File: src/rtl/ds_160_align.sv
// Oversampling serial-to-parallel deserializer: samples one phase per OSR clocks,
// hunts for a sync word, then emits LSB-first words over a valid/ready handshake.
module ds_160_align #(
    parameter int               WIDTH        = 8,
    parameter int               OSR          = 4,
    parameter int               SAMPLE_PHASE = 3,
    parameter logic [WIDTH-1:0] SYNC_WORD    = 8'hBC,
    parameter bit               SYNC_CHECK   = 1'b1
) (
    input  logic             clock_160,
    input  logic             reset,
    input  logic             enable,
    input  logic             data_in,
    input  logic             realign,
    input  logic             data_ready,
    output logic [WIDTH-1:0] data_out,
    output logic             data_valid,
    output logic             locked,
    output logic             overflow
);
    localparam int PW = $clog2(OSR);
    localparam int BW = $clog2(WIDTH);

    typedef enum logic {ST_HUNT, ST_LOCKED} state_t;
    localparam state_t RESET_STATE = SYNC_CHECK ? ST_HUNT : ST_LOCKED;

    state_t           state_q, state_d;
    logic [PW-1:0]    phase_q, phase_d;
    logic [BW-1:0]    bitcnt_q, bitcnt_d;
    logic [WIDTH-1:0] shifter_q, shifter_d;
    logic [WIDTH-1:0] data_out_q, data_out_d;
    logic             data_valid_q, data_valid_d;
    logic             overflow_q, overflow_d;

    logic             sample;
    logic             word_done;
    logic [WIDTH-1:0] cand;

    assign sample    = enable && (phase_q == PW'(SAMPLE_PHASE));
    assign cand      = {data_in, shifter_q[WIDTH-1:1]};
    assign word_done = (state_q == ST_LOCKED) && sample && (bitcnt_q == BW'(WIDTH - 1));

    // State register
    always_ff @(posedge clock_160) begin
        if (reset) begin
            state_q <= RESET_STATE;
        end else begin
            state_q <= state_d;
        end
    end

    // Next-state logic; realign overrides a simultaneous sync match
    always_comb begin
        state_d = state_q;
        if (realign) begin
            state_d = SYNC_CHECK ? ST_HUNT : ST_LOCKED;
        end else if (state_q == ST_HUNT && sample && cand == SYNC_WORD) begin
            state_d = ST_LOCKED;
        end
    end

    // FSM outputs
    always_comb begin
        locked = (state_q == ST_LOCKED);
    end

    always_comb begin
        phase_d      = phase_q;
        shifter_d    = shifter_q;
        bitcnt_d     = bitcnt_q;
        data_out_d   = data_out_q;
        data_valid_d = data_valid_q;
        overflow_d   = overflow_q;

        if (enable) begin
            phase_d = (phase_q == PW'(OSR - 1)) ? '0 : phase_q + PW'(1);
        end
        if (sample) begin
            shifter_d = cand;
        end

        // Bit counter only runs while locked; hunting keeps it at the boundary
        if (realign || state_q == ST_HUNT) begin
            bitcnt_d = '0;
        end else if (sample) begin
            bitcnt_d = word_done ? '0 : bitcnt_q + BW'(1);
        end

        if (word_done) begin
            data_out_d   = cand;
            data_valid_d = 1'b1;
            if (data_valid_q && !data_ready) begin
                overflow_d = 1'b1;
            end
        end else if (data_valid_q && data_ready) begin
            data_valid_d = 1'b0;
        end
    end

    always_ff @(posedge clock_160) begin
        if (reset) begin
            phase_q      <= '0;
            shifter_q    <= '0;
            bitcnt_q     <= '0;
            data_out_q   <= '0;
            data_valid_q <= 1'b0;
            overflow_q   <= 1'b0;
        end else begin
            phase_q      <= phase_d;
            shifter_q    <= shifter_d;
            bitcnt_q     <= bitcnt_d;
            data_out_q   <= data_out_d;
            data_valid_q <= data_valid_d;
            overflow_q   <= overflow_d;
        end
    end

    assign data_out   = data_out_q;
    assign data_valid = data_valid_q;
    assign overflow   = overflow_q;
endmodule

File: config.mk
export PLATFORM = ihp-sg13g2
export DESIGN_NAME = ds_160_align
export DESIGN_NICKNAME = d
export VERILOG_FILES = /design/src/rtl/ds_160_align.sv
export SDC_FILE = /design/constraint.sdc
export NUM_CORES = 1
export LEC_CHECK = 0
export ABC_CLOCK_PERIOD_IN_PS = 2500
export BUFFER_PORTS_ARGS = -buffer_cell sg13g2_buf_4
export CAP_MARGIN = 0
export CORE_AREA = 18 18 81 84
export DETAILED_ROUTE_END_ITERATION = 16
export DIE_AREA = 0 0 99 102
export PLACE_DENSITY = 0.74
export SLEW_MARGIN = 40
export SYNTH_ARGS = -nofsm -noshare
export SYNTH_HDL_FRONTEND = slang
export SYNTH_SLANG_ARGS = --single-unit
File: constraint.sdc
create_clock -name clock_160 -period 2.5 [get_ports clock_160]
set_input_delay 0.375 -clock clock_160 [delete_from_list [all_inputs] [get_ports clock_160]]
set_output_delay 0.375 -clock clock_160 [all_outputs]
set_load 0.01 [all_outputs]
==> results, run 1 <==
- The main flop type after synthesis is sg13g2_dfrbpq_1.
- Once the floorplan was initialized, standard cells occupied 49.1% of the core.
- The post-layout net count is 157.
- The global-route wire length before repair is 4530 um.
- The power spent charging and discharging nets is 86.0 uW.
- The area growth from synthesis to layout is 21.3%.
- The share of final-layout standard cells stronger than drive strength 1 is 14.7%.
- At the end of routability-driven placement, the weighted congestion stood at 0.452.
- The clock network accounts for 17.9% of the total power.
- The nature of the critical path endpoint is a register.
- The netlist uses 21 different library cells.
- Once routing completed, OpenROAD measured the worst setup slack at 1.39 ns.
- The cell type contributing the most total cell area after synthesis is sg13g2_dfrbpq_1.
- The count of routing violations after the opening detailed-route iteration is 24.
- The clock period minus worst slack is 1.11 ns.
- The number of gates resized after cts is 0.
- After legalization and detailed placement, the total HPWL measured 2240 um.
- The classification of the worst-slack hold path is reg2reg.
- The number of max-fanout violations in the final report came to 0.
- The total global routing track utilization is 4.21%.
- The via count of the first global-routing pass was 752.
- The per-instance average area after synthesis is 18.4 um^2.
- The post-placement worst setup slack is 1.19 ns.
- The setup path with the least slack is of type reg2reg.
- In the routed layout, each cell is associated on average with a via count of 5.09.
- The number of instances in the synthesized netlist is 107.
- Across all register-to-register paths, the minimum setup slack is 1.39 ns.
- STA classifies the critical path startpoint as a register.
- At the worst endpoint, the required time is 2.58 ns.
- In this run the deepest clock path goes through 2 buffers.
- The register bit count reported by yosys is 23.
- The final period utilization is 44.3%.
- During I/O placement, the number of pins put on the boundary was 17.
- In the post-synthesis netlist, the biggest area contributors are sg13g2_dfrbpq_1 57%, sg13g2_nor2b_1 8.8%, sg13g2_mux2_1 7.4%.
- By instance count, the leading cell after synthesis is sg13g2_dfrbpq_1.
- Once the clock tree was built, the setup fixing pass inserted 0 buffers.
- The capture instance of the worst register-to-register path is data_out[0]$_SDFFE_PP0P_.
- The number of H-tree levels is 2.
- The depth of the most critical reg-to-reg path is 3.
- The combined area of all synthesized cells is 1970 um^2.
- In this run the biggest area consumer among cell types represents 57.2% of the synthesized area.
- The number of hold violations in the final report is 0.
- Across the run, the number of max-cap violations was 0.
- The count of yosys warnings during synthesis is 1.
- The transition time at the pin with the least slew margin is 0.301 ns.
- TritonCTS built the clock tree.
- The maximum fanout count along the critical path is 8.
- VDD sags by at most 0.00116 V.
- Counting the fill cells in the layout gives 222.
- The first-pass iteration count of the detailed router is 5.
- In this run, CTS created clock tree buffers numbering 5.
- The max-slew violation total from the final report came to 0.
- The critical hold path startpoint is overflow$_SDFFE_PP0P_.
- The tree is rooted in a sg13g2_buf_2.
- The largest clock skew in the final design is 0.00521 ns.
- The die boundary width is 99 um.
- The sequential cell area fraction in the yosys report is 57.2%.
- The combinational group share of total power is 3.2%.
- CTS saw 23 sinks.
- The well-tap cell count is 0.
- For this run, the top clock speed supported by timing is 0.902 GHz.
- The chip height is 102 um.
- The total wire length is 2840 um.
- The beginning of the worst register-to-register path is phase_q[0]$_SDFFE_PP0P_.
- The worst hold path terminates at overflow$_SDFFE_PP0P_.
- The clock-pin slew on the worst setup and hold paths is 0.07 ns.
- In this run the tightest slew margin relative to its limit is 88.0%.
- By count the netlist is led by 23 x sg13g2_dfrbpq_1, 19 x sg13g2_nor2b_1, 18 x sg13g2_nand2_1.
- The die covers 10,100 um^2.
- For the worst setup path, the data arrival time is 1.19 ns.
- The worst hold path passes through 2 cells.
- Setup repair after global routing left no endpoint under its margin.
- The placeable core area is 4010 um^2.
- Of the total power, the share spent switching nets is 13.6%.
- 0 antenna diodes ended up in the layout.
- The proportion of power drawn by flip-flops and latches is 78.9%.
- Setup violations remaining at the end of the flow were counted as 0.
- Input and output buffers added on the ports amount to 16.
- The insertion delay of the later-clocked pin in the worst-skew pair is 0.20 ns.
- The power density over the cells is 265 nW/um^2.
- The number of remaining DRC errors is 0.
- The number of hold buffers added after cts is 0.
- The worst hold slack across all endpoints is 0.302 ns.
- The reported leakage power is 0.110 uW.
- The number of antenna violations at the first check in global routing is 0.
- Summed over all failing endpoints, the final setup total negative slack is 0 ns.
- The internal power of the cells totals 547 uW.
- The flow ran to the end, and the final reports show no timing, DRC or antenna violations.
- The total grt overflow is 0.
- The pin count of the biggest net entering global routing is 9.
- The total vias in the final route is 763.
- The detail route stage leaves a number of antenna-violating nets equal to 0.
- After detailed routing, the average wire length per cell comes to 18.9 um.
- The count of standard-cell rows is 17.
stage by stage:
step | utilization, % | instance area (um^2) | cells | total power (uW)
2_1_floorplan | - | 2130 | 129 | 520
3_3_place_gp | 58.3 | 2340 | 144 | 527
3_5_place_dp | 58.3 | 2340 | 144 | 528
4_1_cts | 59.5 | 2390 | 150 | 636
5_1_grt | 59.5 | 2390 | 150 | 652
6_report | 59.5 | 2390 | 150 | 633
sequential cells by signal (all words and copies together), names as in the netlist:
| name | flops |
|---|---|
| data_out | 8 |
| overflow | 1 |
| data_valid | 1 |
| bitcnt_q | 3 |
| locked | 1 |
| shifter_q | 7 |
| phase_q | 2 |
power by group through the flow:
stage | registers [uW] | clock network (uW) | logic [uW]
after global placement | 508 | 0 | 19.0
after floorplan | 508 | 0 | 12.2
final | 499 | 113 | 20.1
after CTS | 499 | 118 | 19.5
after global routing | 498 | 131 | 22.8
after detailed placement | 509 | 0 | 19.3
worst max-delay path, cell delays in order, from the launching register on:
cell	delay [ns]
sg13g2_dfrbpq_1	0.23
sg13g2_and4_2	0.23
sg13g2_and4_1	0.32
sg13g2_mux2_1	0.21
worst max-delay path by stage:
stage                            startpoint                        to  slack (ns)  cells past startpoint
finish              phase_q[0]$_SDFFE_PP0P_  data_out[0]$_SDFFE_PP0P_        1.39                      3
detailed placement                   enable  data_out[0]$_SDFFE_PP0P_        1.19                      4
global placement                     enable  data_out[2]$_SDFFE_PP0P_        1.21                      4
CTS                 phase_q[0]$_SDFFE_PP0P_  data_out[0]$_SDFFE_PP0P_        1.39                      3
global route        phase_q[0]$_SDFFE_PP0P_  data_out[2]$_SDFFE_PP0P_        1.32                      3
floorplan                            enable  data_out[0]$_SDFFE_PP0P_        1.40                      4
per-layer routing:
metal	vias up	global-route usage, %	wire length, um
Metal5	-	0	0
Metal4	0	0	48
Metal3	6	6.06	1150
Metal2	327	11.3	1640
Metal1	430	-	-
cells by family after synthesis:
logic type | share of synthesized area (%)
and+or+nand+nor | 23.5
buffers and inverters | 3.04
xor gates and xnor gates | 2.95
AOI/OAI and AO/OA | 5.53
other | 0.369
muxes | 7.37
DFF | 57.2
layout by cell type, fill, tap and decap left out:
| cell | n |
|---|---|
| sg13g2_and4_1 | 1 |
| sg13g2_dfrbpq_1 | 23 |
| sg13g2_and4_2 | 1 |
| sg13g2_xnor2_1 | 3 |
| sg13g2_nand2b_1 | 2 |
| sg13g2_mux2_1 | 8 |
| sg13g2_a21oi_1 | 9 |
| sg13g2_and2_1 | 1 |
| sg13g2_nand4_1 | 2 |
| sg13g2_buf_4 | 16 |
| sg13g2_nand3b_1 | 1 |
| sg13g2_nor2_1 | 5 |
| sg13g2_nand2_1 | 18 |
| sg13g2_buf_2 | 5 |
| sg13g2_or2_1 | 1 |
| sg13g2_nand3_1 | 1 |
| sg13g2_tiehi | 23 |
| sg13g2_nor2b_1 | 19 |
| sg13g2_inv_1 | 1 |
| sg13g2_and3_1 | 1 |
| sg13g2_buf_1 | 5 |
| sg13g2_xor2_1 | 1 |
| sg13g2_o21ai_1 | 3 |
cell type report:
type                    instances  area, um^2  share of cell area [%]
clock buffers                   5        45.4                    1.90
clock inverters                 1        5.44                   0.228
multi-input cells              77         775                    32.4
flip-flops and latches         23        1130                    47.2
tie cells                      23         167                    6.99
repair buffers                 21         269                    11.2
(Power assumes the default switching activity.)
==> inputs of run 2 (changes only) <==
==> config.mk (replaced) <==
export PLATFORM = ihp-sg13g2
export DESIGN_NAME = ds_160_align
export DESIGN_NICKNAME = d
export VERILOG_FILES = /design/src/rtl/ds_160_align.sv
export SDC_FILE = /design/constraint.sdc
export NUM_CORES = 1
export LEC_CHECK = 0
export ABC_AREA = 1
export ABC_CLOCK_PERIOD_IN_PS = 1000
export BUFFER_PORTS_ARGS = -buffer_cell sg13g2_buf_4
export CAP_MARGIN = 0
export CORE_MARGIN = 18
export CORE_UTILIZATION = 50
export DETAILED_ROUTE_END_ITERATION = 16
export PLACE_DENSITY = 0.76
export SLEW_MARGIN = 40
export SYNTH_ARGS = -nofsm -noshare
export SYNTH_HDL_FRONTEND = slang
export SYNTH_SLANG_ARGS = --single-unit
==> constraint.sdc (replaced) <==
create_clock -name clock_160 -period 1 [get_ports clock_160]
set_input_delay 0.15 -clock clock_160 [delete_from_list [all_inputs] [get_ports clock_160]]
set_output_delay 0.15 -clock clock_160 [all_outputs]
set_load 0.01 [all_outputs]
==> results, run 2 <==
- The run finished with clean final reports.
- The number of buffers created by CTS is 5 (unchanged).
- The cell type group with the largest total delay on the critical path is simple AND/OR/NAND/NOR gates.
- The global-route wire length before repair is 5120 um (+13%).
- The count of nets left with antenna violations after detail routing is 0 (unchanged).
- The hold path depth is 2 (unchanged).
- The chip height is 101 um (-1.3%).
- The per-instance average area after synthesis came to 16.1 um^2 (-13%).
- From synthesis to final layout, the design area changed by 17.9%.
- The pin count of the biggest net entering global routing is 9 (unchanged).
- The number of input and output port buffers inserted was 16 (unchanged).
- The number of diodes is 0 (unchanged).
- The depth of the most critical reg-to-reg path is 6 (+3).
- The transition time at the pin with the least slew margin is 0.205 ns (-0.0956 ns).
- In this run the critical register-to-register path is captured at bitcnt_q[2]$_SDFFE_PP0P_.
- The total global routing track utilization is 4.79% (+0.57 points).
- The number of hold buffers added after cts was 0 (unchanged).
- The placeable core area was 3890 um^2 (-3.0%).
- The number of flip-flops under the largest register name is 8 (unchanged).
- The cell chosen for the clock root is sg13g2_buf_2.
- The slowest stage of the critical path is the sg13g2_dfrbpq_1 cell.
- Ranked by total cell area, the synthesized netlist is headed by sg13g2_dfrbpq_1 54%, sg13g2_nor2_1 10%, sg13g2_a21oi_1 5.6%.
- The effective utilization at floorplan was 53.7% (+4.6 points).
- The first-pass iteration count of the detailed router came to 4 (-1).
- The share of final-layout standard cells stronger than drive strength 1 is 18.8% (+4.1 points).
- The number of unique standard cell types used by synthesis came to 18 (-14%).
- The total wire length came to 3100 um (+9.5%).
- The clock-pin slew on the worst setup and hold paths is 0.07 ns (about the same).
- The worst path buffer plus inverter count is 1 (+1).
- The max-slew violation total from the final report is 0 (unchanged).
- The number of max-fanout violations in the final report is 0 (unchanged).
- The number of antenna violations at the first check in global routing came to 0 (unchanged).
- The type of the worst setup path is reg2reg.
- The routed wirelength normalized by instance count is 17.6 um (-6.7%).
- The well-tap cell count is 0 (unchanged).
- The floorplan die area is 10,100 um^2 (+0.27%).
- The number of clock sinks is 23 (unchanged).
- The boundary pin count came to 17 (unchanged).
- The reported leakage power came to 0.0944 uW (-14%).
- The max capacitance violation total is 0 (unchanged).
- The most common library cell in the layout ignoring fill and taps is sg13g2_nor2_1.
- The deepest clock path buffer count is 2 (unchanged).
- The register bit count reported by yosys came to 23 (unchanged).
- The number of gates resized after cts is 0 (unchanged).
- The number of buffers inserted by post-CTS setup repair is 0 (unchanged).
- The area occupied by multi-input gates came to 748 um^2 (-3.5%).
- The sequential cell area fraction in the yosys report is 54.0% (-3.3 points).
- The cell type contributing the most total cell area after synthesis is sg13g2_dfrbpq_1.
- The final-report setup violation count is 0 (unchanged).
- The routability congestion estimate from global placement was 0.452 (about the same).
- The number of hold violations in the final report is 0 (unchanged).
- The fmax is 1.09 GHz (+21%).
- The total vias in the final route is 888 (+16%).
- The delay of the slowest cell on the worst path is 0.21 ns (-0.11 ns).
- The number of remaining DRC errors came to 0 (unchanged).
- The count of routing violations after the opening detailed-route iteration came to 68 (+180%).
- In this run the critical register-to-register path is launched from phase_q[0]$_SDFFE_PP0P_.
- The post-detailed-placement half-perimeter wirelength came to 2470 um (+10%).
- The worst setup path is launched from a register.
- The main flop type after synthesis is sg13g2_dfrbpq_1.
- The utilization of the core after routing came to 63.3% (+3.7 points).
- The number of H-tree levels is 2 (unchanged).
- The relative max-transition margin was 91.8% (+3.8 points).
- The via count of the first global-routing pass is 922 (+23%).
- The signal on the critical path passes through nand2_2 -> nor2_2 -> buf_1 -> nand3b_1 -> nand2_1 -> nor2_1.
- The count of standard-cell rows was 16 (-1).
- The vias per cell is 5.05 (-0.81%).
- The total grt overflow came to 0 (unchanged).
- The insertion delay of the later-clocked pin in the worst-skew pair is 0.21 ns (about the same).
- The power density over the cells is 650 nW/um^2 (+150%).
- The register area was 1130 um^2 (unchanged).
- The most numerous cell in the Yosys netlist is sg13g2_nor2_1.
- The layout filler cell count is 226 (+1.8%).
- The number of gates on the worst path with buffers counted is 6 (+3).
- The number of instances in the synthesized netlist is 130 (+21%).
- The worst endpoint required time was 1.10 ns (-1.48 ns).
- The maximum fanout count along the critical path is 8 (unchanged).
- The final period utilization was 91.8% (+47 points).
- The tightest min-delay check is of the in2reg type.
- The largest clock skew in the final design came to 0.0112 ns (+0.00599 ns).
- The die boundary width was 101 um (+1.6%).
- The reg-to-reg setup timing slack is 0.08 ns (-1.31 ns).
- The startpoint identified for the worst hold timing path is reset.
- The path with the worst hold slack has its endpoint at overflow$_SDFFE_PP0P_.
- The post-layout net count is 183 (+17%).
- In the layout the commonest cells are 29 x sg13g2_nor2_1, 23 x sg13g2_dfrbpq_1, 23 x sg13g2_tiehi, 16 x sg13g2_buf_4.
- By count the netlist is led by 29 x sg13g2_nor2_1, 23 x sg13g2_dfrbpq_1, 15 x sg13g2_nand2_1.
- Setup repair after global routing left no endpoint under its margin.
- The share of the synthesized area in the top cell type is 54.0% (-3.3 points).
- The clock period minus worst slack was 0.918 ns (-0.191 ns).
- The aggregate negative setup slack is 0 ns (unchanged).
- The count of yosys warnings during synthesis was 1 (unchanged).
- The critical path data arrival time is 1.01 ns (-0.18 ns).
- The CTS tree is built.
- The highest ir drop seen on vdd is 0.00691 V (+500%).
- The nature of the critical path endpoint is a register.
- The combined area of all synthesized cells is 2090 um^2 (+6.1%).
[run 2: final cells by class]
class                   instances  area share [%]
multi-input cells              86            30.4
repair buffers                 23            11.6
clock buffers                   5            1.84
inverters                      15            3.39
clock inverters                 1           0.221
flip-flops and latches         23            45.8
tie cells                      23            6.78
[run 2: power by group]
group | internal (uW) | switching (uW)
Combinational | 20.5 | 35.4
Sequential | 1240 | 4.41
Clock | 103 | 193
[run 2: metal layers]
layer	up-vias	global-route usage (%)	wire length (um)
Metal4	0	0	34
Metal2	377	13.1	1800
Metal1	497	-	-
Metal5	-	0	0
Metal3	14	6.86	1270
[run 2: cell families (layout without fill, tap and decap cells)]
logic type             after synthesis  after routing  share of synthesized area, %
buffers and inverters               20             44                          9.90
flip-flops                          23             23                          54.0
AND/OR/NAND/NOR                     72             72                          29.7
other                                1             23                         0.348
AO/OA/AOI/OAI                       14             14                          6.08
[run 2: how the worst max path moves through the flow]
stage,startpoint,endpoint,slack [ns]
global placement,enable,bitcnt_q[2]$_SDFFE_PP0P_,0.11
finish,phase_q[0]$_SDFFE_PP0P_,bitcnt_q[2]$_SDFFE_PP0P_,0.08
CTS,phase_q[0]$_SDFFE_PP0P_,shifter_q[3]$_SDFFE_PP0P_,0.08
floorplan,locked$_SDFFE_PP0P_,overflow$_SDFFE_PP0P_,0.21
global route,phase_q[0]$_SDFFE_PP0P_,bitcnt_q[1]$_SDFFE_PP0P_,0.009
detailed placement,enable,bitcnt_q[1]$_SDFFE_PP0P_,0.08
[run 2: through the flow]
step	instances	cell area [um^2]	hold slack, ns	power, uW	worst slack (ns)
2_1_floorplan	152	2250	0.209	1310	0.210
3_3_place_gp	170	2410	0.280	1330	0.114
3_5_place_dp	170	2410	0.285	1330	0.0772
4_1_cts	176	2460	0.0854	1610	0.0830
5_1_grt	176	2460	0.0654	1650	0.00947
6_report	176	2460	0.0900	1600	0.0822
==> inputs of run 3 (changes only) <==
--- a/config.mk
+++ b/config.mk
@@ -7,12 +7,12 @@
 export LEC_CHECK = 0
 export ABC_AREA = 1
 export ABC_CLOCK_PERIOD_IN_PS = 1000
-export BUFFER_PORTS_ARGS = -buffer_cell sg13g2_buf_4
 export CAP_MARGIN = 0
 export CORE_MARGIN = 18
-export CORE_UTILIZATION = 50
+export CORE_UTILIZATION = 54
 export DETAILED_ROUTE_END_ITERATION = 16
-export PLACE_DENSITY = 0.76
+export DONT_BUFFER_PORTS = 1
+export PLACE_DENSITY = 0.75
 export SLEW_MARGIN = 40
 export SYNTH_ARGS = -nofsm -noshare
 export SYNTH_HDL_FRONTEND = slang
==> results, run 3 (same netlist as run 2, synthesis figures left out) <==
- The flow ran to the end, and the final reports show no timing, DRC or antenna violations.
- The worst path setup slack after routing is 0.0888 ns (+0.00659 ns).
- Walking the worst path, the cells encountered are nand2_2 -> nor2_2 -> buf_1 -> a21oi_1 -> nor2_1.
- The routed wirelength normalized by instance count came to 19.0 um (+8.0%).
- The count of routing violations after the opening detailed-route iteration is 47 (-31%).
- The register area is 1130 um^2 (unchanged).
- The number of input and output port buffers inserted is 0 (-16).
- The number of max-fanout violations in the final report is 0 (unchanged).
- The pin count of the biggest net entering global routing is 9 (unchanged).
- The largest clock skew in the final design was 0.00834 ns (-0.00286 ns).
- The final-report setup violation count was 0 (unchanged).
- The cell type group with the largest total delay on the critical path is simple AND/OR/NAND/NOR gates.
- The aggregate negative setup slack is 0 ns (unchanged).
- The effective utilization at floorplan was 55.8% (+2.1 points).
- The insertion delay of the later-clocked pin in the worst-skew pair is 0.20 ns (about the same).
- The number of flip-flops under the largest register name is 8 (unchanged).
- The root buffer cell chosen for the clock tree is sg13g2_buf_2.
- The number of buffers inserted by post-CTS setup repair is 0 (unchanged).
- The highest ir drop seen on vdd is 0.00847 V (+23%).
- The fmax is 1.10 GHz (+0.72%).
- The total wire length is 3120 um (+0.64%).
- The worst hold slack across all endpoints is 0.0795 ns (-0.0106 ns).
- The nature of the critical path endpoint is a register.
- The total global routing track utilization is 5.11% (+0.32 points).
- The via count of the first global-routing pass is 868 (-5.9%).
- The worst path buffer plus inverter count is 1 (unchanged).
- The well-tap cell count is 0 (unchanged).
- The worst setup path is launched from a register.
- The max-slew violation total from the final report is 0 (unchanged).
- The relative max-transition margin is 93.9% (+2.1 points).
- The floorplan die area is 9640 um^2 (-4.8%).
- The critical path data arrival time is 0.97 ns (-0.04 ns).
- The count of nets left with antenna violations after detail routing is 0 (unchanged).
- The boundary pin count came to 17 (unchanged).
- The number of cells in the design after placement is 155 (-8.8%).
- The number of diodes is 0 (unchanged).
- TritonCTS built the clock tree.
- The maximum fanout count along the critical path came to 8 (unchanged).
- The area occupied by multi-input gates is 748 um^2 (unchanged).
- The number of hold violations in the final report came to 0 (unchanged).
- The post-detailed-placement half-perimeter wirelength is 2410 um (-2.5%).
- The worst setup path is of the reg2reg kind.
- The number of hold buffers added after cts is 2 (+2).
- The number of H-tree levels was 2 (unchanged).
- The total grt overflow is 0 (unchanged).
- The number of buffers created by CTS is 5 (unchanged).
- The delay of the slowest cell on the worst path is 0.21 ns (about the same).
- The slowest cell on the critical path is sg13g2_dfrbpq_1.
- The transition time at the pin with the least slew margin is 0.153 ns (-0.0526 ns).
- The routability congestion estimate from global placement is 0.440 (-2.6%).
- Setup repair after global routing left no endpoint under its margin.
- The clock period minus worst slack is 0.911 ns (-0.00659 ns).
- The clock-pin slew on the worst setup and hold paths is 0.07 ns (about the same).
- The share of final-layout standard cells stronger than drive strength 1 is 9.15% (-9.6 points).
- The area overhead of the layout relative to synthesis is 9.30%.
- The deepest clock path buffer count came to 2 (unchanged).
- The vias per cell is 5.31 (+5.3%).
- The number of antenna violations at the first check in global routing was 0 (unchanged).
- The placeable core area is 3740 um^2 (-3.7%).
- The total chip power is 1580 uW (-0.99%).
- The worst hold path belongs to the class in2reg.
- The post-placement worst setup slack is 0.118 ns (+0.0411 ns).
- The power density over the cells is 694 nW/um^2 (+6.8%).
- The die boundary width is 98.2 um (-2.4%).
- The number of clock sinks is 23 (unchanged).
- The post-layout net count is 171 (-6.6%).
- In the layout the commonest cells are 29 x sg13g2_nor2_1, 23 x sg13g2_dfrbpq_1, 23 x sg13g2_tiehi, 15 x sg13g2_inv_1, 15 x sg13g2_nand2_1.
- The final period utilization is 91.1% (-0.66 points).
- The total vias in the final route was 871 (-1.9%).
- The count of standard-cell rows is 16 (unchanged).
- The most common library cell in the layout ignoring fill and taps is sg13g2_nor2_1.
- The layout filler cell count is 204 (-9.7%).
- The reported leakage power is 0.0975 uW (+3.3%).
- The count of non-filler cells in the finished layout is 164 (-6.8%).
- The global-route wire length before repair is 5220 um (+2.0%).
- The chip height is 98.2 um (-2.4%).
- The first-pass iteration count of the detailed router is 4 (unchanged).
- The number of remaining DRC errors is 0 (unchanged).
- The number of gates resized after cts is 0 (unchanged).
- The max capacitance violation total is 0 (unchanged).
- The worst endpoint required time was 1.06 ns (-0.04 ns).
==> run 3: final timing paths <==
path | cells after the start | endpoint | startpoint | slack, ns
max | 5 | data_out[7]$_SDFFE_PP0P_ | phase_q[0]$_SDFFE_PP0P_ | 0.09
min | 2 | phase_q[0]$_SDFFE_PP0P_ | enable | 0.08
max reg2reg | 5 | data_out[7]$_SDFFE_PP0P_ | phase_q[0]$_SDFFE_PP0P_ | 0.09
min reg2reg | 2 | bitcnt_q[1]$_SDFFE_PP0P_ | bitcnt_q[1]$_SDFFE_PP0P_ | 0.31
==> run 3: power breakdown <==
group / switching (uW) / internal (uW) / total (uW)
Sequential: 4.47 / 1250 / 1250
Clock: 180 / 103 / 283
Combinational: 34.3 / 17.3 / 51.6
==> run 3: layer usage <==
metal | routed length [um] | vias to the layer above | GRT usage [%]
Metal2 | 1750 | 386 | 14.1
Metal4 | 67 | 0 | 0
Metal5 | 0 | - | 0
Metal3 | 1310 | 11 | 7.23
Metal1 | - | 474 | -
==> run 3: worst register-to-register path, stage by stage (launching register included) <==
cell             delay (ns)
sg13g2_dfrbpq_1        0.21
sg13g2_nand2_2         0.07
sg13g2_nor2_2          0.12
sg13g2_buf_1           0.19
sg13g2_a21oi_1         0.10
sg13g2_nor2_1          0.09
==> run 3: layout make-up <==
class,count,share of cell area (%)
multi-input cells,86,32.8
repair buffers,11,4.69
flip-flops and latches,23,49.4
inverters,15,3.66
tie cells,23,7.31
clock buffers,5,1.99
clock inverters,1,0.238
==> run 3: stage by stage <==
stage	cell area (um^2)	utilization, %
after floorplan	2250	-
after global placement	2180	58.3
after detailed placement	2180	58.3
after CTS	2270	60.5
after global routing	2280	60.9
final	2280	60.9
